--- src/rtl/alu_pkg.sv ---
// Shared ALU opcode constants and multiply-sequencer state encoding.
package alu_pkg;

    localparam logic [3:0] ALU_ADD = 4'b0000;
    localparam logic [3:0] ALU_SUB = 4'b0010;
    localparam logic [3:0] ALU_AND = 4'b0100;
    localparam logic [3:0] ALU_OR  = 4'b0101;
    localparam logic [3:0] ALU_XOR = 4'b0110;
    localparam logic [3:0] ALU_NOT = 4'b0111;
    localparam logic [3:0] ALU_LSR = 4'b1000;
    localparam logic [3:0] ALU_LSL = 4'b1001;

    typedef enum logic [1:0] {
        S_IDLE = 2'd0,
        S_ITER = 2'd1,
        S_DONE = 2'd2
    } seq_state_t;

endpackage

--- src/rtl/alu_mul_seq.sv ---
// Shift-add unsigned multiplier that borrows the shared ALU; CPU requests pass through when idle.
// Optional MUL_EARLY_EXIT_EN: a zero operand skips the iterations and finishes in one cycle.
module alu_mul_seq
    import alu_pkg::*;
#(
    parameter int WIDTH = 8,
    parameter int CNT_W = 3
) (
    input  logic               clk,
    input  logic               rst_n,
    input  logic               start,
    input  logic [WIDTH-1:0]   mul_a,
    input  logic [WIDTH-1:0]   mul_b,
    output logic               busy,
    output logic               done,
    output logic [2*WIDTH-1:0] product,
    output logic               cpu_stall,
    input  logic [WIDTH-1:0]   cpu_A,
    input  logic [WIDTH-1:0]   cpu_B,
    input  logic               cpu_cin,
    input  logic [3:0]         cpu_ALUop,
    output logic [WIDTH-1:0]   A,
    output logic [WIDTH-1:0]   B,
    output logic               Ext_cin,
    output logic [3:0]         ALUop,
    input  logic [WIDTH-1:0]   y,
    input  logic               c,
    output seq_state_t         dbg_state
);

    seq_state_t       state;
    logic [WIDTH-1:0] m;
    logic [WIDTH-1:0] p_hi;
    logic [WIDTH-1:0] p_lo;
    logic [CNT_W-1:0] cnt;
    logic [WIDTH:0]   sum;

`ifdef MUL_EARLY_EXIT_EN
    logic zero_ops;
    assign zero_ops = (mul_a == '0) || (mul_b == '0);
`endif

    assign busy      = (state == S_ITER);
    assign cpu_stall = busy;
    assign dbg_state = state;

    // Owner mux: the sequencer only takes the ALU while iterating, DONE included in pass-through.
    assign A       = busy ? p_hi : cpu_A;
    assign B       = busy ? m : cpu_B;
    assign Ext_cin = busy ? 1'b0 : cpu_cin;
    assign ALUop   = busy ? ALU_ADD : cpu_ALUop;

    // Partial sum including ALU carry; the add result is only kept when the multiplier bit is set.
    always_comb begin
        sum = {1'b0, p_hi};
        if (p_lo[0]) begin
            sum = {c, y};
        end
    end

    always_ff @(posedge clk or negedge rst_n) begin
        if (!rst_n) begin
            state   <= S_IDLE;
            done    <= 1'b0;
            product <= '0;
            m       <= '0;
            p_hi    <= '0;
            p_lo    <= '0;
            cnt     <= '0;
        end else begin
            done <= 1'b0;
            case (state)
                S_IDLE, S_DONE: begin
                    if (start) begin
                        m    <= mul_a;
                        p_hi <= '0;
                        p_lo <= mul_b;
                        cnt  <= '0;
`ifdef MUL_EARLY_EXIT_EN
                        if (zero_ops) begin
                            state   <= S_DONE;
                            done    <= 1'b1;
                            product <= '0;
                        end else begin
                            state <= S_ITER;
                        end
`else
                        state <= S_ITER;
`endif
                    end else begin
                        state <= S_IDLE;
                    end
                end
                S_ITER: begin
                    {p_hi, p_lo} <= {sum, p_lo[WIDTH-1:1]};
                    cnt          <= cnt + 1'b1;
                    if (cnt == CNT_W'(WIDTH - 1)) begin
                        state   <= S_DONE;
                        done    <= 1'b1;
                        product <= {sum, p_lo[WIDTH-1:1]};
                    end
                end
                default: state <= S_IDLE;
            endcase
        end
    end

endmodule

--- config.mk ---
export PLATFORM = asap7
export DESIGN_NAME = alu_mul_seq
export DESIGN_NICKNAME = d
export VERILOG_FILES = /design/src/rtl/alu_pkg.sv /design/src/rtl/alu_mul_seq.sv
export SDC_FILE = /design/constraint.sdc
export NUM_CORES = 1
export LEC_CHECK = 0
export BUFFER_PORTS_ARGS = -buffer_cell BUFx2_ASAP7_75t_R
export CAP_MARGIN = 20
export CORE_MARGIN = 1
export CORE_UTILIZATION = 25
export CORNER = BC
export DETAILED_ROUTE_END_ITERATION = 10
export GPL_TIMING_DRIVEN = 0
export PLACE_DENSITY = 0.48
export SYNTH_ARGS = -nofsm -noshare
export SYNTH_HDL_FRONTEND = slang
export SYNTH_SLANG_ARGS = --single-unit
--- constraint.sdc ---
# times in ps, capacitances in fF
create_clock -name clk -period 220 [get_ports clk]
set_input_delay 0 -clock clk [delete_from_list [all_inputs] [get_ports clk]]
set_output_delay 0 -clock clk [all_outputs]
set_load 1 [all_outputs]
==> Word-level counts from Yosys, hierarchy flattened <==
Index checks and enable logic that the tools add are counted.
{ "op_classes": {"addsub": 1, "mul": 0, "div_mod_pow": 0, "n_lt_le_gt_ge": 0, "eq_ne": 5, "shift": 0, "muxes": 16, "n_bitwise": 0, "reduce_logical": 6} }
{ "op_table": {"columns": ["op", "n"], "rows": [
  ["$mux W8", 4],
  ["$pmux W8 S2", 2],
  ["$mux W9", 1],
  ["$pmux W3 S2", 1],
  ["$reduce_and A2 Y1", 3],
  ["$mux W1", 4],
  ["$mux W4", 1],
  ["$pmux W2 S2", 1],
  ["$add A3 B1 Y3 const B", 1],
  ["$eq A3 B3 Y1 const B", 1],
  ["$mux W3", 1],
  ["$eq A2 B1 Y1 const B", 1],
  ["$eq A2 B2 Y1 const B", 1],
  ["$logic_not A2 Y1", 1],
  ["$mux W2", 1],
  ["$ne A2 B1 Y1 const B", 1],
  ["$ne A2 B2 Y1 const B", 1],
  ["$reduce_bool A2 Y1", 1],
  ["$reduce_or A2 Y1", 1]
]} }
{ "totals": {"register_bits": 46, "latch_bits": 0, "ramBits": 0, "romBits": 0, "output_inout_bits": 42, "word_cells": 35, "memories": 0} }

==> Depth between registers and ports, before layout <==
Gate-level depths: netlist of the first run.
{ "logic_depth": {"ltp_word": 4, "ltp_mapped": 6, "mapped_depth_nobuf": 4} }

==> Worst setup path before layout of the first run <==
OpenSTA, ideal clock, no wires.
{ "synth_path": {"kind": "register to register", "startpoint": "register state[1] (netlist: dbg_state[1])", "endpoint": "register cnt[1]", "arrival_time_ps": 145.2, "slack_ps": 60.1, "stages_incl_launch_ff": 5, "path_buffers": 2, "path_cell_list": "DFFASRHQNx1 > BUFx2 > BUFx2 > AND3x1 > OA31x2"} }
{ "synth_via": {"elab_chain_cells": 4, "word_cells_on_any_way": 8, "classes_between": "3 x eq/ne; 1 x mux; 4 x reduce/logical"} }
{ "synth_lines": {"columns": ["item", "line", "rtl"], "rows": [
  ["start, declared", "alu_mul_seq.sv:31", "seq_state_t state;"],
  ["start signal, assigned", "alu_mul_seq.sv:63", "state <= S_IDLE;"],
  ["start signal, assigned", "alu_mul_seq.sv:88", "state <= S_ITER;"],
  ["start signal, assigned", "alu_mul_seq.sv:91", "state <= S_IDLE;"],
  ["$eq A2 B2 Y1 / $logic_not A2 Y1 (equally long branches)", "alu_mul_seq.sv:72", "case (state)"],
  ["$reduce_or A2 Y1", "alu_mul_seq.sv:72", null],
  ["$ne A2 B2 Y1 (no source line) / $reduce_bool A2 Y1 (equally long branches)", null, null],
  ["$reduce_and A2 Y1 (no source line)", null, null],
  ["end signal, assigned", "alu_mul_seq.sv:96", "cnt <= cnt + 1'b1;"],
  ["end, declared", "alu_mul_seq.sv:35", "logic [CNT_W-1:0] cnt;"]
]} }
Several ways; a longest one is shown, not always the timed one.
A chain may end at the register's enable or synchronous reset.

==> Worst setup path in the final report of the first run <==
{ "layout_path": {"startpoint": "register state[0] (netlist: dbg_state[0])", "endpoint": "output B[4]"} }
{ "layout_via": {"elab_chain_cells": 2} }
{ "layout_lines": {"columns": ["item", "line", "rtl"], "rows": [
  ["$eq A2 B1 Y1", "alu_mul_seq.sv:43", "assign busy = (state == S_ITER);"],
  ["$mux W8", "alu_mul_seq.sv:49", "assign B = busy ? m : cpu_B;"],
  ["end, declared", "alu_mul_seq.sv:23", "output logic [WIDTH-1:0] B,"]
]} }
Every way passes these cells.

==> results of run 1 <==
## placed cells by master, fill, tap and decap left out, types with 2 or more instances in the layout
cell	instances
AND4x1	7
BUFx2	169
INVx3	4
INVx1	46
AO31x2	10
OA21x2	3
BUFx3	8
BUFx6f	4
TIEHIx1	46
BUFx4f	2
BUFx4	5
DFFASRHQNx1	46
AO221x1	8
AOI21x1	7
AND2x2	21
AND3x1	33
OA31x2	18
AO21x1	25
AO22x1	7
## through the flow
step	area, µm²	setup WS [ps]	power [mW]
2_1_floorplan	42.7	60.1	1.66
3_3_place_gp	51.9	49.2	1.98
3_5_place_dp	51.9	47.5	1.99
4_1_cts	57.5	2.40	2.22
5_1_grt	57.7	0.897	2.30
6_report	57.7	8.32	2.21
## critical path, cell delays in order (launching register included)
cell and delay (ps):
DFFASRHQNx1 49, BUFx4f 23, INVx3 10, BUFx6f 16, BUFx3 21, AND3x1 22
AO21x1 12, BUFx2 13
## per-layer routing
layer | GRT usage | vias to the layer above | part of all wire
M4 | 0.0225 | 42 | 0.085
M7 | 0 | - | 0
M2 | 0.141 | 1900 | 0.42
M5 | 0.0175 | 0 | 0.037
M1 | - | 1300 | -
M6 | 0 | 0 | 0
M3 | 0.122 | 172 | 0.46
## report_power, final
part           switching (mW)  leakage [nW]  total [mW]  internal [mW]
Sequential             0.0836          5.41       0.638          0.555
Clock                   0.109         0.631       0.189         0.0801
Combinational           0.647          21.0        1.39          0.740
## area by class of cell
cell class                 instances  area share
clock inverter                     2     0.00253
sequential                        46       0.302
timing repair buffer             157       0.199
multi-input combinational        149       0.319
buffer                            27      0.0455
tie                               46      0.0349
inverter                          49      0.0384
tap                               92      0.0465
clock buffer                       6      0.0119
## kinds of logic (layout without fill, tap and decap cells)
family,count (synthesis),after routing,synth area share
buf+inv,76,241,0.119
compound gates,82,82,0.298
flops,46,46,0.428
other cells,1,46,0.00107
simple gates,67,67,0.154
## flip-flops by register name (all words and copies together) (netlist names)
register,cells
dbg_state,2
p_hi,8
m,8
cnt,3
done,1
product,16
p_lo,8
## timing repair
action | in CTS | in global routing
endpoints found under the hold margin | 79 | 0
hold buffers | 66 | 0
gates resized for setup | 0 | 0
setup buffers | 0 | 2
endpoints found under the setup margin | 0 | 4
## final timing paths
path | to | from | cells past startpoint
min in group asynchronous | p_hi[2] | rst_n | 3
min | m[7] | mul_a[7] | 5
max in group asynchronous | product[10] | rst_n | 4
max reg2reg | product[6] | cnt[0] | 4
max | B[4] | dbg_state[0] | 7
min reg2reg | product[1] | product[1] | 1
==> impl_metrics.py, run 1 <==
metrics = {
    "clock_network": {
        "cts_buffers": 5,
        "clockRootBuffer": "BUFx4",
        "tritoncts": "built",
        "cts.clk_slew.worst_paths_ps": 20,
        "cts_sinks": 46,
        "cts_htree_levels": 2,
        "clk_path_buf_depth": 2,
        "clk_latency_ps": 44,
    },
    "power_and_ir_drop": {
        "pwr_density_cell_nw_per_um2": 38400,
        "p_leak_nw": 27.0,
        "max-vdd-ir-drop_v": 0.00690,
    },
    "die": {
        "num_rows": 46,
        "coreArea_um2": 158,
        "start_util": 0.258,
        "die_area_um2": 218,
        "die_h_um": 14.8,
        "io_pins": 91,
        "die_width_um": 14.8,
    },
    "timing": {
        "fmax_mhz": 4720,
        "tns_ps": 0,
        "finalMaxSlewViolations": 0,
        "maxSlewHeadroom": 0.504,
        "finalSetupViolCount": 0,
        "clock-skew-final_ps": 2.75,
        "post-route-min-period_ps": 212,
        "tightest_slew_ps": 159,
        "period_share": 0.962,
        "finalHoldViolCount": 0,
        "whs_ps": 1.16,
        "rsz0062_at_grt": "no",
    },
    "worst_setup_path": {
        "arrival_ps": 212,
        "rrSetupSlack_ps": 49,
        "end_kind": "output pin",
        "crit_type": "flip-flop to output pin",
        "worstPathMaxFanout": 10,
        "required_ps": 220,
        "cp-start-kind": "flip-flop",
    },
    "logic_synthesis": {
        "synthCells": 272,
        "ys_warn_count": 1,
        "synth_top_area_cell": "DFFASRHQNx1",
        "synth_top_cell_area_share": 0.428,
        "async_flop_share": 1.00,
        "ys_ff_latch": 46,
        "ys_types": 30,
        "syn_area_per_cell_um2": 0.150,
        "syn-cell-area_um2": 40.7,
        "yosys-top-cells-count": "DFFASRHQNx1 (46), INVx1 (46), AND3x1 (33)",
        "synth-seq-area-share": 0.428,
        "ys_top_cells_by_area": "DFFASRHQNx1 (43%), OA31x2 (9.7%), AND3x1 (7.1%)",
        "synth_top_flop_cell": "DFFASRHQNx1",
    },
    "final_layout": {
        "register_area_um2": 17.4,
        "fill_cells": 808,
        "syn2layout_area_growth_pct": 41.6,
        "antenna_cells": 0,
        "drive_above_1_share": 0.521,
        "fin_cells": 574,
        "utilization": 0.366,
        "multiInputGateArea_um2": 18.4,
        "final_nets": 530,
    },
    "detailed_routing": {
        "dr_wl_m4_um": 92,
        "drtIter0Drc": 107,
        "wl_m3_um": 497,
        "dr.pass1.iters": 4,
        "drc": 0,
        "drt-m2-wl_um": 449,
        "vias_per_cell": 5.95,
        "drt-total-wl_um": 1080,
        "wl_per_cell_um": 1.88,
        "vias": 3414,
        "drt.antenna.violating_nets": 0,
    },
    "grt": {
        "grt_pass1_wl_um": 1680,
        "grt_max_degree": 45,
        "track_usage": 0.0621,
        "grt_pass1_vias": 3404,
        "overflow": 0,
    },
    "place": {
        "port_buffers": 89,
        "placed_cells": 498,
        "gp_congestion": 0.551,
        "dp_hpwl_um": 772,
    },
    "status": {
        "status": "completed",
    },
    "min_path": {
        "hp-class": "primary input to flip-flop",
    },
    "flow_run": {
        "maxCapViolations": 0,
    },
}
Power figures use the tool's default switching activity.
==> inputs of run 2 (changes only) <==
- CORE_UTILIZATION: 25 -> 53
- PLACE_DENSITY: 0.48 -> 0.83
==> impl_metrics.py, run 2 (synthesis results as in run 1) <==
metrics = {
    "detailed_routing": {
        "highest_layer": "M5",
        "drt.antenna.violating_nets": 0,
        "dr.pass1.iters": 4,
        "dr_wl_m4_um": 128,
        "drt-total-wl_um": 964,
        "wl_m3_um": 478,
        "vias": 3382,
        "drt-m2-wl_um": 321,
        "drtIter0Drc": 79,
        "wl_per_cell_um": 1.80,
        "drc": 0,
        "vias_per_cell": 6.31,
    },
    "worst_setup_path": {
        "critical-path-slowest-cell": "DFFASRHQNx1",
        "crit_chain": "BUFx2 -> BUFx2 -> AND3x1 -> AO21x1 -> BUFx2",
        "cp-start-kind": "flip-flop",
        "arrival_ps": 211,
        "path_common_cell": "BUFx2",
        "crit_buf_inv": 3,
        "startpoint": "dbg_state[1]",
        "slowest_delay_ps": 59,
        "end_kind": "output pin",
        "r2r_start": "dbg_state[1]",
        "required_ps": 220,
        "crit_type": "flip-flop to output pin",
        "crit_family": "buffers and inverters",
        "worstPathMaxFanout": 10,
    },
    "final_layout": {
        "most-common-layout-cells": "BUFx2 (168), INVx1 (46), DFFASRHQNx1 (46), TIEHIx1 (46), AND3x1 (33)",
        "final_common_cell": "BUFx2",
        "syn2layout_area_growth_pct": 37.4,
        "largest_reg_flops": 16,
        "regMostFlops": "product",
        "final_nets": 522,
        "fill_cells": 385,
        "drive_above_1_share": 0.511,
        "antenna_cells": 0,
    },
    "die": {
        "io_pins": 91,
        "coreArea_um2": 75.1,
        "num_rows": 32,
        "die_width_um": 10.8,
        "die_area_um2": 116,
        "start_util": 0.542,
        "die_h_um": 10.8,
    },
    "grt": {
        "overflow": 0,
        "grt_max_degree": 42,
        "track_usage": 0.106,
        "grt_pass1_wl_um": 1540,
        "grt_pass1_vias": 3332,
    },
    "timing": {
        "whs_ps": 2.51,
        "tns_ps": 0,
        "finalHoldViolCount": 0,
        "clock-skew-final_ps": 3.07,
        "rsz0062_at_grt": "no",
        "fmax_mhz": 4730,
        "maxSlewHeadroom": 0.576,
        "finalSetupViolCount": 0,
        "post-route-min-period_ps": 211,
        "finalMaxSlewViolations": 0,
        "period_share": 0.960,
        "tightest_slew_ps": 136,
    },
    "clock_network": {
        "cts.clk_slew.worst_paths_ps": 28,
        "clockRootBuffer": "BUFx2",
        "tritoncts": "built",
        "clk_path_buf_depth": 2,
        "clk_latency_ps": 39,
        "post-cts-setup-buffer-count": 0,
        "cts_sinks": 46,
        "cts_htree_levels": 2,
        "cts_buffers": 5,
    },
    "place": {
        "port_buffers": 89,
        "dp_hpwl_um": 689,
        "gp_congestion": 0.569,
    },
    "min_path": {
        "hp-class": "primary input to flip-flop",
        "hp-start": "mul_a[5]",
    },
    "power_and_ir_drop": {
        "pwr_density_cell_nw_per_um2": 38500,
        "max-vdd-ir-drop_v": 0.00971,
        "p_leak_nw": 26.1,
    },
    "status": {
        "status": "completed",
    },
    "flow_run": {
        "maxCapViolations": 0,
    },
}
[run 2: path summary, 6_finish.rpt]
check                        endpoint  slack, ps  depth (start not counted)
setup / recovery                 B[7]          9                          5
hold / removal                   m[5]          3                          5
min in group asynchronous  product[8]          4                          3
hold reg to reg            product[3]         39                          1
setup reg to reg               cnt[1]         46                          4
max in group asynchronous     p_hi[2]        159                          4
[run 2: per-stage QoR]
stage | std cells | utilization | setup WS (ps) | instance area [µm²] | total power, mW
finish | 536 | 0.745 | 8.70 | 56.0 | 2.16
floorplan | 317 | - | 60.1 | 42.7 | 1.66
CTS | 536 | 0.745 | 9.82 | 56.0 | 2.15
detailed placement | 470 | 0.680 | 51.0 | 51.0 | 1.97
global route | 536 | 0.745 | 2.46 | 56.0 | 2.23
global placement | 470 | 0.680 | 52.7 | 51.0 | 1.95
[run 2: routing by layer]
layer  vias up  GRT usage
M6           0          0
M2        1795      0.225
M3         261      0.221
M4          45     0.0441
M5           0     0.0272
M1        1281          -
M7           -          0
[run 2: tightest hold or removal path, cell delays in order]
cell	delay (ps)
BUFx2	10
BUFx2	12
BUFx2	12
AND3x1	11
AO21x1	13
[run 2: area by class of cell]
cell class              count  area (µm²)  area share
flip-flops and latches     46        17.4       0.312
inverters                  49        2.22      0.0396
clock buffers               6       0.539     0.00964
repair buffers            149        10.9       0.194
tie cells                  46        2.01      0.0360
well taps                  64        1.87      0.0334
plain buffers              27        2.62      0.0469
multi-input cells         149        18.4       0.329
[run 2: timing repair]
action / CTS / global route
hold endpoints to repair: 79 / 0
hold buffers: 60 / 0
resized for setup: 0 / 0
[run 2: report_power, final]
part	switching, mW	total, mW	internal (mW)
sequential	0.0857	0.640	0.554
combinational	0.641	1.37	0.731
clock	0.0931	0.145	0.0515
total	0.819	2.16	1.34
